This run uses the ASAP7 PDK with modified .lib files. The gates' delay, capacitance and power values were changed, so the results differ from those of the original ASAP7. The other PDK files (.lef, .gds, wire RC) are unchanged.

### config.mk
export PLATFORM = asap7
export DESIGN_NAME = ser3w_reg_slave
export DESIGN_NICKNAME = d
export VERILOG_FILES = /design/src/rtl/ser3w_reg_slave.sv
export SDC_FILE = /design/constraint.sdc
export NUM_CORES = 2
export LEC_CHECK = 0
export BC_NLDM_LIB_FILES = /design/modified/asap7sc7p5t_AO_RVT_FF_nldm_211120.lib /design/modified/asap7sc7p5t_INVBUF_RVT_FF_nldm_220122.lib /design/modified/asap7sc7p5t_OA_RVT_FF_nldm_211120.lib /design/modified/asap7sc7p5t_SIMPLE_RVT_FF_nldm_211120.lib /design/modified/asap7sc7p5t_SEQ_RVT_FF_nldm_220123.lib
export BUFFER_PORTS_ARGS = -buffer_cell BUFx4_ASAP7_75t_R
export CAP_MARGIN = 20
export CORE_MARGIN = 2
export CORE_UTILIZATION = 65
export CORNER = BC
export CTS_BUF_LIST = BUFx8_ASAP7_75t_R
export CTS_CLUSTER_DIAMETER = 15
export DETAILED_ROUTE_END_ITERATION = 10
export PLACE_DENSITY = 0.8
export RECOVER_POWER = 25
export SYNTH_ARGS = -nofsm -noshare
export SYNTH_HDL_FRONTEND = slang
export SYNTH_SLANG_ARGS = --single-unit
### constraint.sdc
# times in ps, capacitances in fF
create_clock -name i_clk -period 4190 [get_ports i_clk]
set_clock_uncertainty 15 [all_clocks]
set_input_delay 0 -clock i_clk [delete_from_list [all_inputs] [get_ports i_clk]]
set_output_delay 0 -clock i_clk [all_outputs]
set_load 0.5 [all_outputs]
### src/rtl/ser3w_reg_slave.sv
// 3-wire serial register slave: oversampled bus decode, byte register file, read-back and local read port.
// Latency: SYNC_STAGES+1 i_clk from bus edge to action; o_loc_data 1 cycle; no backpressure (bus timing is master-paced).
module ser3w_reg_slave #(
  parameter int          ADDR_W      = 7,
  parameter int          SYNC_STAGES = 2,
  parameter logic [7:0]  RESET_VAL   = 8'h00
) (
  input  logic              i_clk,
  input  logic              i_rst,
  input  logic              i_ser_ce,
  input  logic              i_ser_clk,
  input  logic              i_ser_data,
  output logic              o_ser_data,
  output logic              o_ser_oe,
  output logic              o_wr_valid,
  output logic [ADDR_W-1:0] o_wr_addr,
  output logic [7:0]        o_wr_data,
  output logic              o_rd_valid,
  output logic              o_busy,
  input  logic [ADDR_W-1:0] i_loc_addr,
  output logic [7:0]        o_loc_data
);

  localparam int DEPTH = 1 << ADDR_W;

  typedef enum logic [2:0] {IDLE, CMD, WDATA, RDATA, DONE} state_t;

  state_t state, state_nxt;

  logic [SYNC_STAGES-1:0] ce_sync, clk_sync, data_sync;
  logic                   ce_s, clk_s, data_s, clk_prev;
  logic                   rise, fall;
  logic [3:0]             cnt;
  logic [7:0]             sh, tx;
  logic [7:0]             sh_in;
  logic [ADDR_W-1:0]      idx;
  logic [7:0]             file [DEPTH];

  always_ff @(posedge i_clk or posedge i_rst) begin
    if (i_rst) begin
      ce_sync   <= '0;
      clk_sync  <= '0;
      data_sync <= '0;
      clk_prev  <= 1'b0;
    end else begin
      ce_sync   <= {ce_sync[SYNC_STAGES-2:0], i_ser_ce};
      clk_sync  <= {clk_sync[SYNC_STAGES-2:0], i_ser_clk};
      data_sync <= {data_sync[SYNC_STAGES-2:0], i_ser_data};
      clk_prev  <= clk_s;
    end
  end

  assign ce_s   = ce_sync[SYNC_STAGES-1];
  assign clk_s  = clk_sync[SYNC_STAGES-1];
  assign data_s = data_sync[SYNC_STAGES-1];
  assign o_busy = ce_s;

  // Edges only count while the synced CE is high.
  assign rise  = ce_s &  clk_s & ~clk_prev;
  assign fall  = ce_s & ~clk_s &  clk_prev;
  assign sh_in = {data_s, sh[7:1]};

  always_ff @(posedge i_clk or posedge i_rst) begin
    if (i_rst) state <= IDLE;
    else       state <= state_nxt;
  end

  always_comb begin
    state_nxt = state;
    case (state)
      IDLE:    if (ce_s) state_nxt = CMD;
      CMD:     if (rise && cnt == 4'd7) state_nxt = sh_in[7] ? RDATA : WDATA;
      WDATA:   if (rise && cnt == 4'd7) state_nxt = DONE;
      RDATA:   if (fall && cnt == 4'd8) state_nxt = DONE;
      DONE:    state_nxt = DONE;
      default: state_nxt = IDLE;
    endcase
    if (!ce_s) state_nxt = IDLE;
  end

  always_ff @(posedge i_clk or posedge i_rst) begin
    if (i_rst) begin
      cnt        <= '0;
      sh         <= '0;
      tx         <= '0;
      idx        <= '0;
      o_ser_data <= 1'b0;
      o_ser_oe   <= 1'b0;
      o_wr_valid <= 1'b0;
      o_wr_addr  <= '0;
      o_wr_data  <= '0;
      o_rd_valid <= 1'b0;
      o_loc_data <= '0;
      for (int i = 0; i < DEPTH; i++) file[i] <= RESET_VAL;
    end else begin
      o_wr_valid <= 1'b0;
      o_rd_valid <= 1'b0;
      o_loc_data <= file[i_loc_addr];
      case (state)
        IDLE: begin
          cnt <= '0;
          sh  <= '0;
        end
        CMD: if (rise) begin
          sh  <= sh_in;
          cnt <= cnt + 4'd1;
          if (cnt == 4'd7) begin
            idx <= sh_in[ADDR_W-1:0];
            tx  <= file[sh_in[ADDR_W-1:0]];
            cnt <= '0;
          end
        end
        WDATA: if (rise) begin
          sh  <= sh_in;
          cnt <= cnt + 4'd1;
          if (cnt == 4'd7) begin
            file[idx]  <= sh_in;
            o_wr_addr  <= idx;
            o_wr_data  <= sh_in;
            o_wr_valid <= 1'b1;
          end
        end
        RDATA: if (fall) begin
          // Falls 1..8 present bits 0..7; the 9th fall releases the line.
          cnt <= cnt + 4'd1;
          if (cnt == 4'd0) begin
            o_ser_oe   <= 1'b1;
            o_ser_data <= tx[0];
          end else if (cnt < 4'd8) begin
            tx         <= {1'b0, tx[7:1]};
            o_ser_data <= tx[1];
          end else begin
            o_ser_oe   <= 1'b0;
            o_rd_valid <= 1'b1;
          end
        end
        DONE:    o_ser_oe <= 1'b0;
        default: o_ser_oe <= 1'b0;
      endcase
      if (!ce_s) o_ser_oe <= 1'b0;
    end
  end

endmodule

### asap7_excerpts/config.mk
# Excerpt of asap7/config.mk
# A value set with ?= is a default, which the design's own settings replace.
export DONT_USE_CELLS          = *x1p*_ASAP7* *xp*_ASAP7*
export DONT_USE_CELLS          += SDF* ICG*
export IO_PLACER_H             ?= M4
export IO_PLACER_V             ?= M5
export PLACE_DENSITY ?= 0.60
export MIN_ROUTING_LAYER       ?= M2
export MIN_CLK_ROUTING_LAYER   ?= M4
export MAX_ROUTING_LAYER       ?= M7
### asap7_excerpts/tech.lef
# Excerpt of asap7/lef/asap7_tech_1x_201209.lef
LAYER M1
  TYPE ROUTING ;
  DIRECTION VERTICAL ;
  PITCH 0.036 ;
  WIDTH 0.018 ;
END M1
LAYER M2
  TYPE ROUTING ;
  DIRECTION HORIZONTAL ;
  WIDTH 0.018 ;
  PITCH 0.045 0.036 ;
END M2
LAYER M3
  TYPE ROUTING ;
  DIRECTION VERTICAL ;
  PITCH 0.036 ;
  WIDTH 0.018 ;
END M3
LAYER M4
  TYPE ROUTING ;
  DIRECTION HORIZONTAL ;
  PITCH 0.048 ;
  WIDTH 0.024 ;
END M4
LAYER M5
  TYPE ROUTING ;
  DIRECTION VERTICAL ;
  PITCH 0.048 ;
  WIDTH 0.024 ;
END M5
LAYER M6
  TYPE ROUTING ;
  DIRECTION HORIZONTAL ;
  PITCH 0.064 ;
  WIDTH 0.032 ;
END M6
LAYER M7
  TYPE ROUTING ;
  DIRECTION VERTICAL ;
  PITCH 0.064 ;
  WIDTH 0.032 ;
  TYPE ROUTING ;
  DIRECTION VERTICAL ;
END M7
# Excerpt of asap7/lef/asap7sc7p5t_28_R_1x_220121a.lef
SITE asap7sc7p5t
  CLASS CORE ;
  SIZE 0.054 BY 0.270 ;
END asap7sc7p5t
### asap7_excerpts/setRC.tcl
# Excerpt of asap7/setRC.tcl
# Resistance in kohm and capacitance in fF, per um of wire. Final timing uses extracted values instead.
set_layer_rc -layer M2 -resistance 4.62311E-02 -capacitance 1.84542E-01
set_layer_rc -layer M3 -resistance 3.63251E-02 -capacitance 1.53955E-01
set_layer_rc -layer M4 -resistance 2.03083E-02 -capacitance 1.89434E-01
set_layer_rc -layer M5 -resistance 1.93005E-02 -capacitance 1.71593E-01
set_layer_rc -layer M6 -resistance 1.18619E-02 -capacitance 1.76146E-01
set_layer_rc -layer M7 -resistance 1.25311E-02 -capacitance 1.47030E-01
set_wire_rc -signal -resistance 3.23151E-02 -capacitance 1.73323E-01
set_wire_rc -clock -resistance 5.13971E-02 -capacitance 1.44549E-01
### asap7_excerpts/modified/cells.lib
/* modified .lib: these are not the original PDK's values */
/* An excerpt, not the whole library; the values are the modified ones that the flow read. Cells:
   for some kinds of gate, the type with the most instances after synthesis. It also covers part of
   the worst setup path after layout. Delay tables are given for some arcs of that path, cut to the
   rows and columns near its slews and loads. Further tables are examples, with their first few
   index points only. Units and nominal conditions, the same in each file, are given once.
   Everything else is left out. */
/* /design/modified/asap7sc7p5t_AO_RVT_FF_nldm_211120.lib (modified) */
library (asap7sc7p5t_AO_RVT_FF_nldm_211120) {
  delay_model : table_lookup;
  capacitive_load_unit (1,ff);
  leakage_power_unit : "1pW";
  time_unit : "1ps";
  voltage_unit : "1V";
  nom_voltage : 0.77;
  lu_table_template (delay_template_7x7_x1) {
    variable_1 : input_net_transition;
    variable_2 : total_output_net_capacitance;
  }
  cell (AO21x1_ASAP7_75t_R) {
    area : 0.08748;
    leakage_power () {
      value : 47.5688;
    }
    pin (Y) {
      direction : output;
      function : "(A1 * A2) + (B)";
      max_capacitance : 46.08;
      timing () {
        related_pin : "A1";
        timing_sense : positive_unate;
        timing_type : combinational;
        cell_fall (delay_template_7x7_x1) {
          index_1 ("20, 40");
          index_2 ("0.72, 1.44");
          values ( \
            "35.3892, 39.5703", \
            "43.3852, 47.6604" \
          );
        }
      }
    }
    pin (A1) {
      direction : input;
      capacitance : 0.706809;
    }
    pin (A2) {
      direction : input;
      capacitance : 0.722957;
    }
    pin (B) {
      direction : input;
      capacitance : 0.723288;
    }
  }
}
/* /design/modified/asap7sc7p5t_INVBUF_RVT_FF_nldm_220122.lib (modified) */
library (asap7sc7p5t_INVBUF_RVT_FF_nldm_211120) {
  lu_table_template (delay_template_7x7_x1) {
    variable_1 : input_net_transition;
    variable_2 : total_output_net_capacitance;
  }
  cell (BUFx2_ASAP7_75t_R) {
    area : 0.0729;
    leakage_power () {
      value : 53.0569;
    }
    pin (Y) {
      direction : output;
      function : "A";
      max_capacitance : 92.16;
    }
    pin (A) {
      direction : input;
      capacitance : 0.750155;
    }
  }
  cell (BUFx6f_ASAP7_75t_R) {
    area : 0.1458;
    pin (Y) {
      direction : output;
      function : "A";
      max_capacitance : 184.32;
      timing () {
        related_pin : "A";
        timing_sense : positive_unate;
        timing_type : combinational;
        cell_fall (delay_template_7x7_x1) {
          index_1 ("160, 320");
          index_2 ("46.08, 92.16, 184.32");
          values ( \
            "98.3036, 130.264, 194.13", \
            "122.793, 154.879, 218.706" \
          );
        }
      }
    }
    pin (A) {
      direction : input;
      capacitance : 1.73311;
    }
  }
  cell (INVx1_ASAP7_75t_R) {
    area : 0.04374;
    leakage_power () {
      value : 16.9604;
    }
    pin (Y) {
      direction : output;
      function : "!A";
      max_capacitance : 46.08;
    }
    pin (A) {
      direction : input;
      capacitance : 0.854645;
    }
  }
  cell (INVx3_ASAP7_75t_R) {
    area : 0.0729;
    pin (Y) {
      direction : output;
      function : "!A";
      max_capacitance : 92.16;
      timing () {
        related_pin : "A";
        timing_sense : negative_unate;
        timing_type : combinational;
        cell_fall (delay_template_7x7_x1) {
          index_1 ("160, 320");
          index_2 ("46.08, 92.16");
          values ( \
            "107.779, 162.951", \
            "141.037, 213.103" \
          );
        }
      }
    }
    pin (A) {
      direction : input;
      capacitance : 2.44931;
    }
  }
}
/* /design/modified/asap7sc7p5t_OA_RVT_FF_nldm_211120.lib (modified) */
library (asap7sc7p5t_OA_RVT_FF_nldm_211120) {
  lu_table_template (delay_template_7x7_x1) {
    variable_1 : input_net_transition;
    variable_2 : total_output_net_capacitance;
  }
  power_lut_template (power_template_7x7_x1) {
    variable_1 : input_transition_time;
    variable_2 : total_output_net_capacitance;
  }
  cell (OA21x2_ASAP7_75t_R) {
    area : 0.10206;
    leakage_power () {
      value : 66.3001;
    }
    pin (Y) {
      direction : output;
      function : "(A1 * B) + (A2 * B)";
      max_capacitance : 92.16;
      timing () {
        related_pin : "A2";
        timing_sense : positive_unate;
        timing_type : combinational;
        cell_fall (delay_template_7x7_x1) {
          index_1 ("5, 10, 20");
          index_2 ("1.44, 2.88, 5.76");
          values ( \
            "26.3496, 30.2262, 36.6591", \
            "28.5291, 32.3262, 38.7532", \
            "33.209, 37.0244, 43.4368" \
          );
        }
      }
      internal_power () {
        related_pin : "B";
        when : "(!A1 * A2)";
        rise_power (power_template_7x7_x1) {
          index_1 ("5, 10, 20");
          index_2 ("1.44, 2.88");
          values ( \
            "0.139293, 0.145739", \
            "0.135508, 0.141526", \
            "0.132457, 0.136764" \
          );
        }
      }
    }
    pin (A1) {
      direction : input;
      capacitance : 0.630724;
    }
    pin (A2) {
      direction : input;
      capacitance : 0.66146;
    }
    pin (B) {
      direction : input;
      capacitance : 0.649047;
    }
  }
}
/* /design/modified/asap7sc7p5t_SIMPLE_RVT_FF_nldm_211120.lib (modified) */
library (asap7sc7p5t_SIMPLE_RVT_FF_nldm_250407) {
  lu_table_template (delay_template_7x7) {
    variable_1 : input_net_transition;
    variable_2 : total_output_net_capacitance;
  }
  power_lut_template (power_template_7x7) {
    variable_1 : input_transition_time;
    variable_2 : total_output_net_capacitance;
  }
  cell (AND2x2_ASAP7_75t_R) {
    area : 0.08748;
    cell_leakage_power : 55.7476;
    leakage_power () {
      value : 55.7476;
    }
    pin (Y) {
      direction : output;
      function : "(A * B)";
      max_capacitance : 92.16;
      timing () {
        related_pin : "A";
        timing_sense : positive_unate;
        timing_type : combinational;
        cell_rise (delay_template_7x7) {
          index_1 ("5, 10");
          index_2 ("1.44, 2.88, 5.76");
          values ( \
            "23.1625, 27.1286, 33.9702", \
            "24.7085, 28.6708, 35.5034" \
          );
        }
      }
    }
    pin (A) {
      direction : input;
      capacitance : 0.559872;
    }
    pin (B) {
      direction : input;
      capacitance : 0.571241;
    }
  }
  cell (NAND2x1_ASAP7_75t_R) {
    area : 0.08748;
    cell_leakage_power : 45.2741;
    leakage_power () {
      value : 45.2741;
    }
    pin (Y) {
      direction : output;
      function : "(!A) + (!B)";
      max_capacitance : 46.08;
      timing () {
        related_pin : "A";
        timing_sense : negative_unate;
        timing_type : combinational;
        cell_rise (delay_template_7x7) {
          index_1 ("5, 10, 20");
          index_2 ("0.72, 1.44, 2.88");
          values ( \
            "13.5711, 17.0751, 23.8863", \
            "16.4395, 19.9644, 26.8219", \
            "21.515, 25.7091, 32.837" \
          );
        }
      }
      internal_power () {
        related_pin : "B";
        rise_power (power_template_7x7) {
          index_1 ("5, 10");
          index_2 ("0.72, 1.44, 2.88");
          values ( \
            "0.165755, 0.181224, 0.195377", \
            "0.151178, 0.164599, 0.180209" \
          );
        }
      }
    }
    pin (A) {
      direction : input;
      capacitance : 1.15451;
    }
    pin (B) {
      direction : input;
      capacitance : 1.15619;
    }
  }
  cell (NOR2x1_ASAP7_75t_R) {
    area : 0.08748;
    cell_leakage_power : 32.5698;
    leakage_power () {
      value : 32.5698;
    }
    pin (Y) {
      direction : output;
      function : "(!A * !B)";
      max_capacitance : 46.08;
      timing () {
        related_pin : "A";
        timing_sense : negative_unate;
        timing_type : combinational;
        cell_rise (delay_template_7x7) {
          index_1 ("5, 10");
          index_2 ("0.72, 1.44");
          values ( \
            "11.189, 14.3042", \
            "13.1988, 16.4134" \
          );
        }
      }
    }
    pin (A) {
      direction : input;
      capacitance : 1.40538;
    }
    pin (B) {
      direction : input;
      capacitance : 1.42441;
    }
  }
  cell (OR3x1_ASAP7_75t_R) {
    area : 0.08748;
    cell_leakage_power : 74.9909;
    leakage_power () {
      value : 74.9909;
    }
    pin (Y) {
      direction : output;
      function : "(A) + (B) + (C)";
      max_capacitance : 46.08;
      timing () {
        related_pin : "B";
        timing_sense : positive_unate;
        timing_type : combinational;
        cell_fall (delay_template_7x7) {
          index_1 ("10, 20, 40, 80");
          index_2 ("0.72, 1.44, 2.88");
          values ( \
            "35.8864, 40.4137, 47.9417", \
            "39.7804, 44.304, 51.8481", \
            "45.9979, 50.6703, 58.4615", \
            "55.6612, 60.5623, 68.5194" \
          );
        }
      }
    }
    pin (A) {
      direction : input;
      capacitance : 0.601399;
    }
    pin (B) {
      direction : input;
      capacitance : 0.564132;
    }
    pin (C) {
      direction : input;
      capacitance : 0.594567;
    }
  }
  cell (TIEHIx1_ASAP7_75t_R) {
    area : 0.04374;
    cell_leakage_power : 0.959979;
    leakage_power () {
      value : 0.959979;
    }
    pin (H) {
      direction : output;
      function : "1";
    }
  }
  cell (XOR2x2_ASAP7_75t_R) {
    area : 0.16038;
    cell_leakage_power : 89.9004;
    leakage_power () {
      value : 89.9004;
    }
    pin (Y) {
      direction : output;
      function : "(A * !B) + (!A * B)";
      max_capacitance : 92.16;
      timing () {
        related_pin : "A";
        timing_sense : non_unate;
        timing_type : combinational;
        cell_rise (delay_template_7x7) {
          index_1 ("5, 10");
          index_2 ("1.44, 2.88, 5.76");
          values ( \
            "28.3998, 31.5782, 36.9889", \
            "30.2038, 33.3873, 38.7968" \
          );
        }
      }
    }
    pin (A) {
      direction : input;
      capacitance : 0.926118;
    }
    pin (B) {
      direction : input;
      capacitance : 1.00602;
    }
  }
}
/* /design/modified/asap7sc7p5t_SEQ_RVT_FF_nldm_220123.lib (modified) */
library (asap7sc7p5t_SEQ_RVT_FF_nldm_220123) {
  lu_table_template (delay_template_7x7) {
    variable_1 : input_net_transition;
    variable_2 : total_output_net_capacitance;
  }
  power_lut_template (passive_power_template_7x1) {
    variable_1 : input_transition_time;
  }
  cell (DFFASRHQNx1_ASAP7_75t_R) {
    area : 0.37908;
    leakage_power () {
      value : 165.884;
    }
    pin (QN) {
      direction : output;
      function : "IQN";
      max_capacitance : 46.08;
      timing () {
        related_pin : "CLK";
        timing_sense : non_unate;
        timing_type : rising_edge;
        cell_rise (delay_template_7x7) {
          index_1 ("10, 20, 40, 80");
          index_2 ("23.04, 46.08");
          values ( \
            "109.963, 173.713", \
            "112.804, 176.567", \
            "116.941, 180.601", \
            "122.279, 186.116" \
          );
        }
      }
    }
    pin (CLK) {
      direction : input;
      capacitance : 0.603782;
      internal_power () {
        when : "(!D * !RESETN * !SETN * !QN)";
        rise_power (passive_power_template_7x1) {
          index_1 ("5, 10");
          values ( \
            "0.297705, 0.293397" \
          );
        }
      }
    }
    pin (D) {
      direction : input;
      capacitance : 0.748115;
    }
    pin (RESETN) {
      direction : input;
      capacitance : 0.963491;
    }
    pin (SETN) {
      direction : input;
      capacitance : 1.39735;
    }
    ff (IQN,IQNN) {
      clear : "!SETN";
      clocked_on : "CLK";
      next_state : "!D";
      preset : "!RESETN";
    }
  }
}
(results with the modified .lib)
# --- Yosys cells after proc, flatten, opt, wreduce, memory -nomap -nowiden ---
# Index checks and enable logic that the tools add are counted.
op_classes:
  add_sub_neg: 1
  mul: 0
  n_div: 0
  n_lt_le_gt_ge: 5
  eq_ne: 19
  n_shift: 0
  muxes: 42
  bitwise: 9
  reduce_logical: 19
ops:
  columns: ["cell", "count"]
  rows:
  - ["$bwmux W1024", 1]
  - ["$bmux W8 S7", 2]
  - ["$mux W8", 11]
  - ["$demux W8 S7", 1]
  - ["$pmux W8 S2", 2]
  - ["$ge A8 B8 Y1 const B", 3]
  - ["$not A7 Y8", 3]
  - ["$mux W4", 4]
  - ["$pmux W4 S4", 1]
  - ["$pmux W3 S5", 1]
  - ["$reduce_and A3 Y1", 5]
  - ["$mux W1", 14]
  - ["$ne A2 B2 Y1 const B", 7]
  - ["$mux W3", 4]
  - ["$ne A3 B3 Y1 const B", 4]
  - ["$lt A8 B1 Y1 const B", 1]
  - ["$eq A3 B2 Y1 const B", 2]
  - ["$reduce_and A6 Y1", 1]
  - ["$reduce_bool A2 Y1", 3]
  - ["$add A4 B1 Y4 const B", 1]
  - ["$and A1 B1 Y1", 4]
  - ["$eq A4 B3 Y1 const B", 1]
  - ["$eq A4 B4 Y1 const B", 1]
  - ["$logic_not A4 Y1", 1]
  - ["14 further kinds", 17]
totals:
  ff_bits: 1088
  latchBits: 0
  ram_bits: 0
  mem_bits_ro: 0
  output_inout_bits: 28
  memories: 0

# --- Logic depth before layout (Yosys ltp) ---
logic_depth:
  word_depth: 7
  mapped_depth: 13

# --- Worst setup path after synthesis ---
# Ideal clock, no wire load.
synth_timing:
  kind: "register -> register"
  from: "register cnt[0]"
  to: "register file[608] in the netlist's numbering"
  setup_time_ps: 15.9
  arrival_time_ps: 551.2
  t_required_ps: 4159.1
  path_slack_ps: 3607.9
  path_stages_with_launch: 14
  n_path_buf: 5
  period_less_slack_ps: 582.1
  path_cell_list: "DFFASRHQNx1 BUFx6f OR3x1 OR5x1 OR3x1 BUFx6f INVx4 BUFx6f AND4x2 BUFx6f NAND2x2 BUFx4f NAND2x1 OA21x2"
synth_between:
  elab_chain_cells: 2
synth_lines:
  columns: ["item", "line", "text"]
  rows:
  - ["start: declaration", "33", "logic [3:0] cnt;"]
  - ["start signal: assignment", "106", "cnt <= cnt + 4'd1;"]
  - ["start signal: assignment", "115", "cnt <= cnt + 4'd1;"]
  - ["start signal: assignment", "125", "cnt <= cnt + 4'd1;"]
  - ["$eq A4 B3 Y1", "116", "if (cnt == 4'd7) begin"]
  - ["$reduce_and A3 Y1 (no source line)", null, null]
  - ["end signal: indexed assignment", "117", "file[idx] <= sh_in;"]
  - ["end: declaration", "37", "logic [7:0] file [DEPTH];"]
# Every way passes these cells.
# A chain may end at the register's enable or synchronous reset.

# --- Worst setup path after layout ---
layout_timing:
  from: "register sh[1]"
  to: "register tx[0]"
layout_between:
  elab_chain_cells: 7
layout_lines:
  columns: ["item", "line", "text"]
  rows:
  - ["start: declaration", "34", "logic [7:0] sh, tx;"]
  - ["start signal: assignment", "105", "sh <= sh_in;"]
  - ["start signal: assignment", "114", "sh <= sh_in;"]
  - ["$not A7 Y8 (not written as such)", "109", "tx <= file[sh_in[ADDR_W-1:0]];"]
  - ["$bmux W8 S7", "109", null]
  - ["$mux W8 (not written as such) (2 in series)", "109", null]
  - ["$mux W8", "107", "if (cnt == 4'd7) begin"]
  - ["$mux W8", "104", "CMD: if (rise) begin"]
  - ["$pmux W8 S2", "99", "case (state)"]
  - ["end signal: assignment", "109", null]
  - ["end signal: assignment", "130", "tx <= {1'b0, tx[7:1]};"]
  - ["end: declaration", "34", null]
# Every way passes these cells. The select of a mux whose other input is x is not followed.

# --- The excerpt's cells in the synthesized netlist ---
synth_cell_usage:
  columns: ["cell", "count", "total_area_um2"]
  rows:
  - ["NAND2x1", 1399, 122.385]
  - ["OA21x2", 1230, 125.534]
  - ["DFFASRHQNx1", 1087, 412.060]
  - ["AO21x1", 934, 81.706]
  - ["BUFx2", 719, 52.415]
  - ["INVx1", 604, 26.419]
  - ["AND2x2", 200, 17.496]
  - ["OR3x1", 138, 12.072]
  - ["NOR2x1", 110, 9.623]
  - ["BUFx6f", 14, 2.041]
  - ["XOR2x2", 1, 0.160]
  - ["TIEHIx1", 1, 0.044]
  - ["other types (29)", 1338, 156.895]
  - ["total", 7775, 1018.850]

# --- Slew, load and delay along the final worst setup path ---
# Extracted parasitics: loads include the wires, and delays are computed at the effective capacitance, not at the whole load.
layout_launch:
  kind: "register -> register"
  launch_clock_arrival_ps: 163.5
layout_arcs:
  columns: ["cell", "arc", "edge_in_out", "input_wire_delay_ps", "input_transition_ps", "load_fF", "arc_delay_ps", "t_out_ps"]
  rows:
  - ["DFFASRHQNx1", "CLK->QN", "rise->rise", 0.0, 25.2, 35.73, 143.6, 307.1]
  - ["INVx3", "A->Y", "rise->fall", 1.5, 244.4, 61.57, 119.3, 428.0]
  - ["BUFx6f", "A->Y", "fall->fall", 1.4, 240.1, 81.21, 101.1, 530.4]
  - ["BUFx3", "A->Y", "fall->fall", 68.6, 252.3, 44.03, 125.4, 724.4]
  - ["BUFx6f", "A->Y", "fall->fall", 28.5, 177.1, 70.75, 96.7, 849.7]
  - ["OA211x2", "C->Y", "fall->fall", 39.0, 175.6, 0.62, 108.0, 996.6]
  - ["OR3x1", "B->Y", "fall->fall", 0.0, 21.9, 0.96, 41.8, 1038.5]
  - ["AO21x1", "A1->Y", "fall->fall", 0.1, 24.2, 1.35, 40.7, 1079.2]
  - ["AO21x1", "A2->Y", "fall->fall", 0.2, 25.1, 1.40, 38.9, 1118.3]
  - ["AO22x1", "B1->Y", "fall->fall", 0.3, 23.9, 1.06, 46.7, 1165.3]
  - ["OA21x2", "A2->Y", "fall->fall", 0.1, 19.8, 0.98, 31.9, 1197.2]
  - ["AO21x1", "A2->Y", "fall->fall", 0.1, 14.5, 0.81, 31.0, 1228.4]
layout_capture:
  arrival_time_ps: 1228.4
  t_required_ps: 4325.1
  path_slack_ps: 3096.7

(results with the modified .lib)
==> out/metrics.cfg <==
[outcome]
status = finished, violations left
failed_checks = max-slew violations

[hold_path]
hold_class = input port to register
hold_depth = 8
min_from = i_ser_ce
hold_end = ce_sync[0]

[detailed_routing]
m4_wirelength_mm = 5.88
m2_length_mm = 8.23
wirelength_mm = 29.5
dr_total_vias = 81100
wire_per_inst_um = 3.33
drtIter0Drc = 3049
first_pass_iters = 5
m3_length_mm = 14.3
postRouteAntennaNets = 0
drc = 0
routed_via_density = 9.17

[sta]
fin_tns_setup_ps = 0
slew_violations = 619
fin_crit_sh = 0.261
holdWs_ps = 14.4
max_freq_ghz = 0.915
hold_viol = 0
tightest_slew_ps = 517
fin_crit_ps = 1093
final-setup-viol-count = 0
grt_setup_unrepaired = no
relSlewSlack = -0.615

[global_route]
grt-ovfl-total = 0
grt_max_degree = 102
grt_pass1_wl_mm = 42.4
grt_pass1_vias = 68500
track_usage = 0.179

[logic_synthesis]
ys_seq_area_frac = 0.404
synthArstFlopShare = 1.00
syn_inst = 7775
ys.flop_type = DFFASRHQNx1
syn_avg_cell_area_um2 = 0.131
syn_area_mm2 = 0.00102
yosysWarnings = 1
ys_types = 41
ys_seq_elements = 1087

[finish]
syn_to_final_growth_pct = 4.84
multi_input_area_um2 = 523
layout.nets = 8414
fill_cells = 8311
layout-drive-gt1-share = 0.330
final_cell_mix = NAND2x1, OA21x2, DFFASRHQNx1, TIEHIx1, AO21x1
final_common_cell = NAND2x1
antenna_cells = 0
seq_area_um2 = 412
postLayoutCoreUtil = 0.686

[die]
die_w_um = 43.6
io_pins = 40
fp-row-count = 146
die-area_mm2 = 0.00190
core-area_mm2 = 0.00156
start_util = 0.654
fp.dieH_um = 43.6

[critical_path]
crit_fanout = 87
r2r_cells = 11
crit_type = register to register
regToRegEndpoint = tx[0]
r2r-start = sh[1]
cp-end-kind = register
cp-startpoint = sh[1]
start_kind = register
rrSetupSlack_ps = 3097
worst_ep_arrival_time_ps = 1228
cp.required_ps = 4325

[clocking]
clock_path_buffers = 3
htree_num_levels = 3
cts_tree = done
cts_buffers = 111
cts_sinks = 1087
clk_pin_slew_ps = 25
clk_latency_ps = 165
cts-root-buf = BUFx8

[place]
port_buffers = 39
gp_congestion = 0.634
hpwl_mm = 17.4

[pwr]
powerDensity_mw_per_mm2 = 522
ir_worst_vdd_mv = 0.331
p_leak_uw = 0.417

[job]
cap_viol_max_count = 0

[Yosys cell counts, drive strengths merged, types with 21 or more instances]
library cell | instances | area, um^2
OR4 | 52 | 5.31
DFFASRHQN | 1087 | 412
OR3 | 138 | 12.1
AND4 | 22 | 2.26
OA21 | 1230 | 126
AND3 | 64 | 5.60
AO32 | 24 | 2.80
OA211 | 818 | 95.4
NOR2 | 110 | 9.62
AO21 | 934 | 81.7
AND2 | 200 | 17.5
NAND2 | 1417 | 125
OA33 | 26 | 3.79
INV | 605 | 26.5
AOI211 | 60 | 10.5
OAI22 | 21 | 3.06
OR2 | 107 | 9.36
BUF | 772 | 58.0
[sequential cells by signal (all words and copies together) (netlist names), 2 cells and up]
name and flops:
data_sync 2, o_loc_data 8, clk_sync 2, o_wr_data 8, ce_sync 2, sh 7
tx 8, state 3, o_wr_addr 7, idx 7, file 1024, cnt 4
[worst max path at each step]
| stage | to | slack, ps | cells after the start |
|---|---|---|---|
| after floorplan | ce_sync[0] | 872 | 1 |
| after global placement | tx[0] | 3192 | 11 |
| after detailed placement | tx[0] | 3188 | 11 |
| after CTS | tx[0] | 3179 | 11 |
| after global routing | tx[0] | 3107 | 11 |
| final | tx[0] | 3097 | 11 |
[cells by family after synthesis]
family,Yosys count,share of synthesized area
buffers and inverters,1377,0.0830
AND/OR/NAND/NOR,2132,0.186
other,1,0.0000429
flip-flops,1087,0.404
AO/OA/AOI/OAI,3177,0.326
XOR/XNOR,1,0.000157
[final cells by class]
cell class / count / area share
multi-input cells: 5310 / 0.490
inverters: 605 / 0.0251
tie cells: 1087 / 0.0445
clock buffers: 137 / 0.0224
well taps: 366 / 0.00999
clock inverters: 54 / 0.00242
repair buffers: 200 / 0.0197
flip-flops and latches: 1087 / 0.386
[routing by layer]
layer,part of all wire,up-vias,track usage
M4,0.20,801,0.0688
M6,0.00071,0,0
M1,-,26900,-
M3,0.48,9046,0.363
M5,0.036,18,0.0389
M7,0,-,0
M2,0.28,44300,0.406
[worst max-delay path, cell delays in order (launching register included)]
cell and delay [ps]:
DFFASRHQNx1 144, INVx3 119, BUFx6f 101, BUFx3 125
BUFx6f 97, OA211x2 108, OR3x1 42, AO21x1 41
AO21x1 39, AO22x1 47, OA21x2 32, AO21x1 31
[stage by stage]
step / cells / cell area (um^2) / power [uW] / setup slack, ps
finish: 8846 / 1070 / 557 / 3097
CTS: 8844 / 1070 / 551 / 3179
floorplan: 8861 / 1070 / 266 / 872
global placement: 8610 / 1040 / 281 / 3192
global route: 8846 / 1070 / 569 / 3107
detailed placement: 8612 / 1040 / 282 / 3188
[what timing repair did]
action                    4_1_cts  5_1_grt
hold buffers                   41        0
hold endpoints to repair      183        0
setup buffers                   0        0
[power by group]
part / total, uW / internal [uW] / switching (uW) / leakage (uW)
clock network: 278 / 113 / 165 / 0.0133
registers: 190 / 188 / 1.92 / 0.0940
logic: 89.8 / 25.6 / 63.9 / 0.310
total: 557 / 326 / 230 / 0.417
No activity file was read; power rests on OpenSTA's default activity.
